## config.mk

```make
export PLATFORM = asap7
export DESIGN_NAME = mem_access_unit
export DESIGN_NICKNAME = d
export VERILOG_FILES = /design/src/rtl/mem_access_unit.sv
export SDC_FILE = /design/constraint.sdc
export NUM_CORES = 1
export LEC_CHECK = 0
export ABC_AREA = 1
export BUFFER_PORTS_ARGS = -buffer_cell BUFx2_ASAP7_75t_R
export CAP_MARGIN = 20
export CORE_MARGIN = 0.5
export CORE_UTILIZATION = 58
export CORNER = TC
export CTS_CLUSTER_SIZE = 40
export DETAILED_ROUTE_END_ITERATION = 8
export GPL_TIMING_DRIVEN = 0
export PLACE_DENSITY = 0.95
export SLEW_MARGIN = 20
export SYNTH_ARGS = -nofsm -noshare
export SYNTH_HDL_FRONTEND = slang
export SYNTH_SLANG_ARGS = --single-unit
```

## constraint.sdc

```tcl
# times in ps, capacitances in fF
create_clock -name clk -period 380 [get_ports clk]
set_input_delay 95 -clock clk [delete_from_list [all_inputs] [get_ports clk]]
set_output_delay 95 -clock clk [all_outputs]
set_load 3 [all_outputs]
```

## src/rtl/mem_access_unit.sv

```systemverilog
// mem_access_unit
// Bridges the multicycle controller's MEM_read / MEM_write level strobes onto
// a req/ack memory bus. It captures read data for the IR/TR/DI load paths and
// stalls the controller through mem_busy while an access is in flight.
//
// Optional feature macro: MEM_TIMEOUT_EN
//   When defined, a WAIT-state watchdog aborts an access after TO_LIMIT cycles
//   without m_ack. The abort sets mem_err and, for reads, returns rdata = 0
//   with a rd_valid pulse.
//   When undefined, WAIT holds until m_ack arrives.
//
// Ports
//   clk        in   rising-edge system clock
//   rst        in   asynchronous active-low reset
//   MEM_read   in   read strobe (sampled in IDLE)
//   MEM_write  in   write strobe (sampled in IDLE)
//   addr       in   [ADDR_W] muxed PC/TR address
//   wdata      in   [DATA_W] store data
//   rdata      out  [DATA_W] captured read data
//   rd_valid   out  one-cycle pulse when rdata was just updated
//   mem_busy   out  controller stall
//   mem_err    out  sticky error flag, cleared only by reset
//   m_req      out  bus request, one cycle per access
//   m_we       out  bus write enable
//   m_addr     out  [ADDR_W] registered bus address
//   m_wdata    out  [DATA_W] registered bus write data
//   m_rdata    in   [DATA_W] bus read data, valid with m_ack
//   m_ack      in   bus acknowledge pulse
module mem_access_unit #(
  parameter int ADDR_W   = 13,
  parameter int DATA_W   = 8,
  parameter int TO_LIMIT = 15
) (
  input  logic              clk,
  input  logic              rst,
  input  logic              MEM_read,
  input  logic              MEM_write,
  input  logic [ADDR_W-1:0] addr,
  input  logic [DATA_W-1:0] wdata,
  output logic [DATA_W-1:0] rdata,
  output logic              rd_valid,
  output logic              mem_busy,
  output logic              mem_err,
  output logic              m_req,
  output logic              m_we,
  output logic [ADDR_W-1:0] m_addr,
  output logic [DATA_W-1:0] m_wdata,
  input  logic [DATA_W-1:0] m_rdata,
  input  logic              m_ack
);

  typedef enum logic [1:0] {S_IDLE, S_REQ, S_WAIT, S_DONE} state_t;

  state_t state, next_state;
  logic   accept;
  logic   conflict;
  logic   timeout_hit;

`ifdef MEM_TIMEOUT_EN
  localparam int CNT_W = ($clog2(TO_LIMIT + 1) > 4) ? $clog2(TO_LIMIT + 1) : 4;
  logic [CNT_W-1:0] to_cnt;

  // The counter value equals the number of WAIT cycles already spent, so the
  // TO_LIMIT-th WAIT cycle without an ack is the one that aborts.
  assign timeout_hit = (state == S_WAIT) && !m_ack &&
                       (to_cnt == CNT_W'(TO_LIMIT - 1));

  always_ff @(posedge clk or negedge rst) begin
    if (!rst)
      to_cnt <= '0;
    else if (accept)
      to_cnt <= '0;
    else if (state == S_WAIT)
      to_cnt <= to_cnt + 1'b1;
  end
`else
  assign timeout_hit = 1'b0;
`endif

  always_ff @(posedge clk or negedge rst) begin
    if (!rst)
      state <= S_IDLE;
    else
      state <= next_state;
  end

  // m_req and rd_valid decode straight from state, so an asynchronous reset
  // drops them immediately without waiting for a clock edge.
  always_comb begin
    next_state = state;
    mem_busy   = 1'b0;
    m_req      = 1'b0;
    rd_valid   = 1'b0;
    accept     = 1'b0;
    conflict   = 1'b0;
    case (state)
      S_IDLE: begin
        if (MEM_read && MEM_write) begin
          conflict = 1'b1;
        end else if (MEM_read || MEM_write) begin
          accept     = 1'b1;
          mem_busy   = 1'b1;
          next_state = S_REQ;
        end
      end
      S_REQ: begin
        m_req      = 1'b1;
        mem_busy   = 1'b1;
        next_state = m_ack ? S_DONE : S_WAIT;
      end
      S_WAIT: begin
        mem_busy = 1'b1;
        if (m_ack || timeout_hit)
          next_state = S_DONE;
      end
      S_DONE: begin
        rd_valid   = !m_we;
        next_state = S_IDLE;
      end
      default: next_state = S_IDLE;
    endcase
  end

  // Bus-side registers and read capture. m_we stays latched after the access
  // so that DONE can tell a read from a write.
  always_ff @(posedge clk or negedge rst) begin
    if (!rst) begin
      m_addr  <= '0;
      m_wdata <= '0;
      m_we    <= 1'b0;
      rdata   <= '0;
      mem_err <= 1'b0;
    end else begin
      if (accept) begin
        m_addr  <= addr;
        m_wdata <= wdata;
        m_we    <= MEM_write;
      end
      if (conflict)
        mem_err <= 1'b1;
      if ((state == S_REQ || state == S_WAIT) && m_ack && !m_we)
        rdata <= m_rdata;
      if (timeout_hit) begin
        mem_err <= 1'b1;
        if (!m_we)
          rdata <= '0;
      end
    end
  end

endmodule

```

---- Yosys cells after proc, flatten, opt, wreduce, memory -nomap -nowiden ----
Index checks and enable logic that the tools add are counted.
operators by class
  $add $sub $neg .......................... 0
  multiply operators ...................... 0
  div/mod/pow operators ................... 0
  $lt $le $gt $ge ......................... 0
  equal/unequal tests ..................... 6
  shift-type cells ........................ 0
  mux-type cells .......................... 13
  bitwise logic cells ..................... 0
  reduce and logical (&&, ||, !) cells .... 9
operator list
  kind                                                 count
  2-to-1 mux 1 bit                                     8
  case mux 2 bit (4 select lines)                      1
  2-to-1 mux 2 bit                                     3
  inequality test 2 bit, second input constant         3
  equality test 2 bit, second input constant           2
  logical AND 1 bit                                    3
  AND reduction 3 bit                                  1
  equality test 2 x 1 -> 1 bit, second input constant  1
  logical NOT 2 bit                                    1
  logical OR 1 bit                                     2
  case mux 1 bit (2 select lines)                      1
  OR reduction 2 bit                                   1
  logical NOT 1 bit                                    1
word-level totals
  register bits ........................... 33
  latch bits .............................. 0
  RAM bits ................................ 0
  bits in read-only memories .............. 0
  bits of input ports ..................... 34
  output and inout port bits .............. 34
  word-level logic and storage cells ...... 34
  memories ................................ 0

---- Logic depth before layout (Yosys ltp) ----
Gate-level depths: netlist of run 1.
  depth after elaboration ................. 4
  depth in mapped cells ................... 6
  depth with buffers taken out ............ 4

---- Worst setup path before layout of run 1 ----
No wires, ideal clock.
  path type ............................... input to output
  start ................................... in MEM_write
  end ..................................... out mem_busy
  arrival time ............................ 188.0 ps
  data required time ...................... 285.0 ps
  slack ................................... 97.0 ps
  stages .................................. 3
  buffers on the path ..................... 0
  path through ............................ XOR2x2 -> NAND2x1 -> NAND2x1
on the way
  word-level cells in the longest chain between the ends .. 4
  elaborated cells between the ends (all ways) .. 5
  those cells by class .................... 3 x mux; 2 x reduce/logical
RTL lines
  what                               RTL line  source
  start, declared                    37        input logic MEM_write,
  logical OR 1 bit                   100       end else if (MEM_read || MEM_write) begin
  2-to-1 mux 1 bit                   100
  2-to-1 mux 1 bit *                 98        if (MEM_read && MEM_write) begin
  case mux 1 bit (2 select lines) *  96        case (state)
  end, declared                      42        output logic mem_busy,
Every way passes the cells marked *; elsewhere a longest branch is shown, timed or not.

---- Worst setup path after layout of run 1 ----
  start ................................... reg state[1]
  end ..................................... out mem_busy
on the way
  word-level cells in the longest chain between the ends .. 3
  elaborated cells between the ends (all ways) .. 5
  those cells by class .................... 2 x eq/ne; 1 x mux; 2 x reduce/logical
RTL lines
  what                                                                 RTL line  source
  start, declared                                                      54        state_t state, next_state;
  start signal, assigned                                               84        state <= next_state;
  equality test 2 x 1 -> 1 bit or equality test 2 bit (tied branches)  96
  OR reduction 2 bit (no line)                                         --
  case mux 1 bit (2 select lines) *                                    96
Marked as above.

==> flow_summary.ini, run 1 <==
[status]
outcome = completed

[setup_path]
path_common_cell = NAND2x1
cp.arrival_ps = 264
end_kind = primary output
required_ps = 285
path_cells = NAND2x2 -> INVx4 -> NAND2x1 -> NAND2x1 -> BUFx2
cp_slowest_cell = DFFASRHQNx1
path_depth = 5
crit_buf_inv = 2
cp-start-kind = register
worstReg2RegStart = m_we$_DFFE_PN0P_
max_stage_delay_ps = 84
cp_max_fo = 5
startpoint = state[1]$_DFFE_PN0P_
critPathKind = register to primary output
crit_family = flip-flops
reg2regPathDepth = 5

[logic_synthesis]
synth-seq-cells = 33
ys_seq_area_frac = 0.389
postSynthCellCount = 184
avgSynthCellArea_sq_um = 0.175
yosysWarnings = 1
synth_cell_types = 23
synth_area_sq_um = 32.1

[die]
start_util = 0.596
die_h_um = 8.44
coreArea_sq_um = 53.9
rows = 27
die_w_um = 8.44
fp.dieArea_sq_um = 71.3
boundaryPins = 68

[job]
cap_violations = 0

[sta]
fin_tns_setup_ps = 0
fin_skew_ps = 5.07
finalHoldViolCount = 0
maxSlewViolCount = 0
min_period_ps = 359
post-route-period-util = 0.945
tightest_slew_ps = 149
relSlewSlack = 0.535
fmaxAchievable_ghz = 2.78
final-setup-viol-count = 0
rsz0062_at_grt = false

[detailed_routing]
wl_per_cell_um = 1.49
antenna_violating_nets_post_route = 0
drt-initial-drc-count = 8
vias_per_cell = 5.60
drt_wl_total_um = 512
num_vias = 1925
dr.pass1.iters = 2
drc = 0

[placement]
gp_congestion = 0.518
io_buffer_count = 67
post-dp-hpwl_um = 414

[layout]
syn2layout_area_growth_pct = 26.4
drive_gt1_frac = 0.462
nets = 324
nFillCells = 255
finish.utilization = 0.753
diodes = 0

[clock_network]
cts.htree.levels = 2
post-cts-setup-buffers = 0
clkLatencyLatePin_ps = 51
cts_buffers = 5
clk_pin_slew_worst_paths_ps = 30
numClockSinks = 33
cts-root-buf = BUFx2
cts_tree = done
post_cts_resized = 0
cts_hold_buf = 0
clockBufferDepth = 2

[global_routing]
grt_max_degree = 34
grt_pass1_vias = 2026
grt_usage = 0.103
grt-ovfl-total = 0
grt_pass1_wl_um = 893

[min_path]
worstHoldStart = m_ack
hold_depth = 3
hp-class = input pin to register

[power_and_ir_drop]
pwr_density_cell_nw_per_um2 = 17000
p_leak_nw = 25.6
vdd_drop_max_uv = 4350
-- registers in the layout (all words and copies together) (netlist names) --
signal / flops
m_addr: 13
m_wdata: 8
m_we: 1
mem_err: 1
rdata: 8
state: 2
-- Yosys cell counts --
master       count  area, sq um
AND2x2           2        0.175
AND3x1           1       0.0875
AO21x1           1       0.0875
AOI21x1          1        0.117
BUFx12f          4         1.05
BUFx2            2        0.146
BUFx3            2        0.175
BUFx4f           2        0.233
BUFx6f           1        0.146
DFFASRHQNx1     33         12.5
INVx1           35         1.53
INVx2            1       0.0583
INVx4            1       0.0875
NAND2x1         11        0.962
NAND2x2         21         3.06
NAND3x1          9         1.44
NAND3x2         20         5.83
NOR2x1           1       0.0875
NOR3x1           1        0.160
OAI21x1         30         3.50
TIEHIx1          1       0.0437
XNOR2x2          2        0.321
XOR2x2           2        0.321
-- where the power goes --
part | switching, mW | internal (mW)
clock network | 0.0321 | 0.0247
registers | 0.0183 | 0.166
logic | 0.283 | 0.167
total | 0.333 | 0.358
-- layer usage --
metal  part of all wire  wire length [um]  vias up  GRT usage
M7                    0                 0        -          0
M6                    0                 0        0          0
M5                0.066                34        0     0.0434
M4                0.094                48       49     0.0325
M3                 0.53               271      131      0.217
M2                 0.31               157     1020      0.212
M1                    -                 -      725          -
-- tightest hold or removal path, delay by kind of cell --
kind            cells  cell delay (ps)
buf+inv             2               25
compound gates      1                9
-- cells in the final DEF (no fill, tap or decap) --
master	count
AND2x2	2
AND3x1	1
AO21x1	1
AOI21x1	1
BUFx12f	4
BUFx2	75
BUFx3	2
BUFx4f	2
BUFx6f	1
BUFx8	1
DFFASRHQNx1	33
INVx1	35
INVx2	1
INVx4	1
NAND2x1	11
NAND2x2	21
NAND3x1	9
NAND3x2	20
NOR2x1	1
NOR3x1	1
OAI21x1	30
TIEHIx1	33
XNOR2x2	2
XOR2x2	2
-- path summary, 6_finish.rpt --
kind / slack (ps) / end
max: 21 / mem_busy
min: 59 / state[0]$_DFFE_PN0P_
min in group asynchronous: 62 / m_addr[5]$_DFFE_PN0P_
max reg2reg: 162 / rdata[7]$_DFFE_PN0P_
max in group asynchronous: 279 / m_addr[8]$_DFFE_PN0P_
min reg2reg: 65 / rdata[6]$_DFFE_PN0P_
-- layout make-up --
type / count / area, sq um / share of cell area
Tap cell: 54 / 1.57 / 0.0388
Inverter: 37 / 1.68 / 0.0413
Tie cell: 33 / 1.44 / 0.0355
Sequential cell: 33 / 12.5 / 0.308
Timing Repair Buffer: 67 / 4.88 / 0.120
Buffer: 11 / 1.75 / 0.0431
Clock buffer: 7 / 0.612 / 0.0151
Multi-Input combinational cell: 102 / 16.2 / 0.398
-- stage by stage --
step	power (mW)	area, sq um	instances	hold slack (ps)	setup slack (ps)
6_report	0.691	40.6	344	59.1	20.8
5_1_grt	0.718	40.6	344	54.7	8.35
4_1_cts	0.695	40.6	344	58.0	19.7
3_5_place_dp	0.640	40.0	337	66.7	48.8
3_3_place_gp	0.631	40.0	337	66.3	50.3
2_1_floorplan	0.549	33.5	216	62.3	97.0
-- logic make-up (layout without fill, tap and decap cells) --
kind of cell           count (synthesis)  after routing  synth area share
XOR/XNOR                               4              4            0.0200
AO/OA/AOI/OAI                         32             32             0.115
other                                  1             33           0.00136
flip-flops                            33             33             0.389
AND/OR/NAND/NOR                       66             66             0.368
buffers and inverters                 48            122             0.107
Power figures use the tool's default switching activity.
==> run 2: changes to the inputs <==
--- a/config.mk
+++ b/config.mk
@@ -8,8 +8,10 @@
 export ABC_AREA = 1
 export BUFFER_PORTS_ARGS = -buffer_cell BUFx2_ASAP7_75t_R
 export CAP_MARGIN = 20
+export CELL_PAD_IN_SITES_DETAIL_PLACEMENT = 0
+export CELL_PAD_IN_SITES_GLOBAL_PLACEMENT = 1
 export CORE_MARGIN = 0.5
-export CORE_UTILIZATION = 58
+export CORE_UTILIZATION = 47
 export CORNER = TC
 export CTS_CLUSTER_SIZE = 40
 export DETAILED_ROUTE_END_ITERATION = 8
==> run 2 against run 1 <==
  * Global-route usage down 2.7 points
  * First-iteration DRC count rose to 4.8 times the previous value
  * Critical path depth unchanged
  * Wire length decreased by 3.9%
  * Count of clock-buffer cells in the layout unchanged
  * Setup slack gained 2.4 ps
  * Clock skew down 1.1 ps
  * Sequential power is essentially flat
  * Die area grew 20%
  * Non-clock buffer count stayed put
  * Sequential share of layout area shrank 0.13 points
  * Critical path type unchanged
  * Critical endpoint unchanged
==> flow_summary.ini, run 2 (synthesis gave the netlist of run 1 again) <==
[status]
outcome = completed

[sta]
fin_tns_setup_ps = 0
fin_skew_ps = 3.94
tightest_slew_ps = 148
fmaxAchievable_ghz = 2.80
relSlewSlack = 0.538
maxSlewViolCount = 0
rsz0062_at_grt = false
post-route-period-util = 0.939
finalHoldViolCount = 0
final-setup-viol-count = 0
min_period_ps = 357

[detailed_routing]
wl_per_cell_um = 1.41
vias_per_cell = 5.40
antenna_violating_nets_post_route = 0
num_vias = 1889
drt-initial-drc-count = 38
dr.pass1.iters = 3
drc = 0
drt_wl_total_um = 492

[setup_path]
cp-start-kind = register
required_ps = 285
end_kind = primary output
cp_max_fo = 5
critPathKind = register to primary output
cp.arrival_ps = 262

[clock_network]
cts-root-buf = BUFx2
cts_hold_buf = 0
cts.htree.levels = 2
cts_tree = done
clockBufferDepth = 2
numClockSinks = 33
clkLatencyLatePin_ps = 50
cts_buffers = 5
clk_pin_slew_worst_paths_ps = 29
post-cts-setup-buffers = 0
post_cts_resized = 0

[die]
boundaryPins = 68
die_w_um = 9.27
rows = 30
fp.dieArea_sq_um = 85.9
start_util = 0.483
coreArea_sq_um = 66.5
die_h_um = 9.27

[layout]
drive_gt1_frac = 0.462
top_register = m_addr
reg.largest.list = m_addr x13, m_wdata x8, rdata x8
largest_reg_flops = 13
multi_input_area_sq_um = 16.2
finish.utilization = 0.613
diodes = 0
nFillCells = 360
nets = 324
final_cell_mix = BUFx2 (75), INVx1 (35), DFFASRHQNx1 (33), TIEHIx1 (33), OAI21x1 (30)
seqCellArea_sq_um = 12.5
layout_commonest_cell = BUFx2
syn2layout_area_growth_pct = 26.9

[global_routing]
grt_max_degree = 34
grt-ovfl-total = 0
grt_usage = 0.0767
grt_pass1_wl_um = 849
grt_pass1_vias = 2032

[placement]
gp_congestion = 0.525
io_buffer_count = 67
post-dp-hpwl_um = 377

[power_and_ir_drop]
pwr_density_cell_nw_per_um2 = 16900
swShare = 0.480
vdd_drop_max_uv = 5720
seq_power_share = 0.267
p_leak_nw = 25.6
power_uw = 689
clkPwrFrac = 0.083
pwr-share-comb = 0.650
p_int_uw = 358
switchingPower_uw = 331

[min_path]
hp-class = input pin to register

[job]
cap_violations = 0
[run 2: cell type report]
type	count	area share
inverter	37	0.0411
sequential	33	0.307
multi-input combinational	102	0.396
buffer	11	0.0429
tie	33	0.0354
tap	60	0.0429
timing repair buffer	67	0.120
clock buffer	7	0.0150
[run 2: power by group through the flow]
stage | clock, mW | combinational [mW] | sequential (mW)
after floorplan | 0 | 0.364 | 0.185
after global placement | 0 | 0.448 | 0.187
after detailed placement | 0 | 0.450 | 0.188
after CTS | 0.0584 | 0.451 | 0.184
after global routing | 0.0616 | 0.466 | 0.186
final | 0.0571 | 0.448 | 0.184
[run 2: layer usage]
metal | global-route usage | up-vias | wire (um)
M5 | 0.0271 | 0 | 22
M7 | 0 | - | 0
M4 | 0.0346 | 41 | 38
M2 | 0.172 | 1020 | 192
M1 | - | 725 | -
M6 | 0 | 0 | 0
M3 | 0.144 | 103 | 238
[run 2: metrics by stage]
step                std cells  cell area, sq um  setup WS, ps  hold WS, ps
floorplan                 216              33.5          97.0         62.3
global placement          343              40.2          48.8         66.6
detailed placement        343              40.2          49.2         67.0
CTS                       350              40.8          20.4         59.0
global route              350              40.8          9.98         54.9
finish                    350              40.8          23.2         60.0
[run 2: worst paths after layout]
check	cells after the start	to	startpoint	slack (ps)
worst min-delay path	3	state[0]$_DFFE_PN0P_	m_ack	60
min in group asynchronous	1	m_addr[8]$_DFFE_PN0P_	rst	67
worst max register to register	5	rdata[6]$_DFFE_PN0P_	m_we$_DFFE_PN0P_	163
worst min register to register	3	rdata[4]$_DFFE_PN0P_	rdata[4]$_DFFE_PN0P_	65
worst max-delay path	5	mem_busy	state[1]$_DFFE_PN0P_	23
max in group asynchronous	1	m_wdata[0]$_DFFE_PN0P_	rst	281
[run 2: worst max-delay path, cell delays in order (launching register included)]
cell and delay (ps):
DFFASRHQNx1 83, NAND2x2 36, INVx4 22, NAND2x1 30
NAND2x1 13, BUFx2 25
==> run 3: changes to the inputs <==
--- a/config.mk
+++ b/config.mk
@@ -5,13 +5,13 @@
 export SDC_FILE = /design/constraint.sdc
 export NUM_CORES = 1
 export LEC_CHECK = 0
-export ABC_AREA = 1
+export ABC_AREA = 0
 export BUFFER_PORTS_ARGS = -buffer_cell BUFx2_ASAP7_75t_R
 export CAP_MARGIN = 20
 export CELL_PAD_IN_SITES_DETAIL_PLACEMENT = 0
 export CELL_PAD_IN_SITES_GLOBAL_PLACEMENT = 1
 export CORE_MARGIN = 0.5
-export CORE_UTILIZATION = 47
+export CORE_UTILIZATION = 41
 export CORNER = TC
 export CTS_CLUSTER_SIZE = 40
 export DETAILED_ROUTE_END_ITERATION = 8
==> run 3 against run 2 <==
  * Clock power is 26% higher
  * Sequential share of layout area is 9.6 points higher
  * Utilization is 3.0 points lower
  * Die area is 18% lower
  * Synthesized cell count is 18% lower
  * Design area is 24% lower
  * Total power is 19% lower
  * Worst hold slack better by 2.8 ps
  * Register-to-register slack better by 6 ps
  * Global-route usage is 0.19 points lower
  * Clock skew is 1.6 ps higher
  * Area after synthesis is 31% lower
  * Largest cell class is now sequential cells
==> flow_summary.ini, run 3 <==
[status]
outcome = completed

[clock_network]
cts_tree = done
cts_buffers = 5
clk_pin_slew_worst_paths_ps = 31
clkLatencyLatePin_ps = 51
post_cts_resized = 0
cts-root-buf = BUFx2
cts.htree.levels = 2
numClockSinks = 33
cts_hold_buf = 0
clockBufferDepth = 2
post-cts-setup-buffers = 0

[min_path]
hp-class = input pin to asynchronous set/reset pin

[layout]
syn2layout_area_growth_pct = 39.0
largest_reg_flops = 13
final_cell_mix = BUFx2 (73), INVx1 (34), DFFASRHQNx1 (33), TIEHIx1 (33), AND3x1 (31)
finish.utilization = 0.584
top_register = m_addr
drive_gt1_frac = 0.467
nets = 290
layout_commonest_cell = BUFx2
nFillCells = 314
reg.largest.list = m_addr x13, m_wdata x8, rdata x8
diodes = 0

[die]
boundaryPins = 68
die_h_um = 8.38
fp.dieArea_sq_um = 70.2
die_w_um = 8.38
coreArea_sq_um = 53.1
start_util = 0.420
rows = 27

[logic_synthesis]
ys.flop_type = DFFASRHQNx1
avgSynthCellArea_sq_um = 0.149
yosysTopAreaCell = DFFASRHQNx1
synthTopCellsByCount = INVx1 (34), DFFASRHQNx1 (33), AND3x1 (31), AO21x2 (28)
synth_area_sq_um = 22.3
synth_area_leaders = DFFASRHQNx1 (56%), AO21x2 (13%), AND3x1 (12%)
synth-seq-cells = 33
ys_seq_area_frac = 0.560
yosysMostFrequentCell = INVx1
synth_cell_types = 15
postSynthCellCount = 150
yosysWarnings = 1
async_reset_ff_frac = 1.00
synth_top_area_share = 0.560

[sta]
post-route-period-util = 0.860
tightest_slew_ps = 144
min_period_ps = 327
fin_skew_ps = 5.56
rsz0062_at_grt = false
maxSlewViolCount = 0
relSlewSlack = 0.550
fin_tns_setup_ps = 0
fmaxAchievable_ghz = 3.06
final-setup-viol-count = 0
fin_ws_ps = 53.1
finalHoldViolCount = 0

[placement]
place_ws_ps = 54.1
post-dp-hpwl_um = 307
gp_congestion = 0.523
io_buffer_count = 67

[setup_path]
path_cells = BUFx2 -> XOR2x2 -> OR2x2 -> AO21x1 -> BUFx2
cp.arrival_ps = 232
rrSetupSlack_ps = 169
cp_slowest_cell = XOR2x2
cp_max_fo = 5
required_ps = 285
worstReg2RegStart = state[1]$_DFFE_PN0P_
crit_family = XOR/XNOR gates
path_common_cell = BUFx2
cp-start-kind = input pin
end_kind = primary output
rr_endpoint = m_addr[5]$_DFFE_PN0P_
reg2regPathDepth = 4
max_stage_delay_ps = 47
crit_buf_inv = 2
critPathKind = input pin to primary output

[detailed_routing]
dr.pass1.iters = 2
m2Wirelength_um = 155
wl_m4_um = 34
m3RoutedLength_um = 173
antenna_violating_nets_post_route = 0
num_vias = 1653
drt-initial-drc-count = 19
drt_wl_total_um = 396
vias_per_cell = 5.32
drc = 0
wl_per_cell_um = 1.27

[global_routing]
grt_max_degree = 34
grt-ovfl-total = 0
grt_pass1_wl_um = 642
grt_pass1_vias = 1547
grt_usage = 0.0748

[power_and_ir_drop]
p_leak_nw = 21.0
power_uw = 561
pwr_density_cell_nw_per_um2 = 18100
vdd_drop_max_uv = 2920

[job]
cap_violations = 0
==> run 3: cell types whose count changed in the layout (fill, tap and decap cells not counted), sizes merged, moves of 2 or more <==
cell	delta
AO21	+32
AND3	+30
NAND2	-30
OAI21	-30
NAND3	-29
BUF	-4
INV	-3
AND2	+2
OA21	+2
XNOR2	-2
==> run 3: logic make-up after synthesis <==
family | share of synthesized area
other | 0.00196
AO/OA/AOI/OAI | 0.162
buffers and inverters | 0.105
AND/OR/NAND/NOR | 0.157
flip-flops | 0.560
XOR/XNOR | 0.0144
==> run 3: per-stage QoR <==
stage | area, sq um | hold slack (ps) | std cells
4_1_cts | 31.0 | 64.6 | 311
6_report | 31.0 | 62.8 | 311
3_5_place_dp | 30.2 | 67.7 | 303
5_1_grt | 31.0 | 63.1 | 311
2_1_floorplan | 23.7 | 73.8 | 182
3_3_place_gp | 30.2 | 67.7 | 303
==> run 3: worst max path at each step <==
stage / cells after the start / startpoint / slack [ps] / to
finish: 5 / MEM_read / 53 / mem_busy
global route: 4 / state[0]$_DFFE_PN0P_ / 50 / mem_busy
CTS: 5 / MEM_read / 53 / mem_busy
detailed placement: 5 / MEM_read / 54 / mem_busy
global placement: 5 / MEM_read / 54 / mem_busy
floorplan: 3 / MEM_write / 97 / mem_busy
==> run 3: metal layers <==
| layer | vias to the layer above | GRT usage | part of all wire |
|---|---|---|---|
| M1 | 654 | - | - |
| M2 | 854 | 0.167 | 0.39 |
| M3 | 103 | 0.131 | 0.44 |
| M4 | 42 | 0.0295 | 0.086 |
| M5 | 0 | 0.0459 | 0.081 |
| M6 | 0 | 0 | 0 |
| M7 | - | 0 | 0 |
==> run 3: worst register-to-register path, stage delays in order (launching register included) <==
cell and delay [ps]:
DFFASRHQNx1 82, AND2x4 36, BUFx5 31, AND3x1 27, AO21x2 17
==> run 3: report_power, final <==
part           internal [mW]  total, mW  switching [mW]  leakage [nW]
combinational          0.146      0.302           0.156          14.3
clock                 0.0379     0.0719          0.0340          1.02
sequential             0.168      0.187          0.0192          5.61
total                  0.352      0.561           0.210          21.0
==> run 3: layout make-up <==
| class | instances | area [sq um] | area share |
|---|---|---|---|
| Buffer | 6 | 0.846 | 0.0273 |
| Clock buffer | 8 | 0.846 | 0.0273 |
| Inverter | 34 | 1.49 | 0.0479 |
| Multi-Input combinational cell | 76 | 7.44 | 0.240 |
| Sequential cell | 33 | 12.5 | 0.403 |
| Tap cell | 54 | 1.57 | 0.0508 |
| Tie cell | 33 | 1.44 | 0.0465 |
| Timing Repair Buffer | 67 | 4.88 | 0.157 |
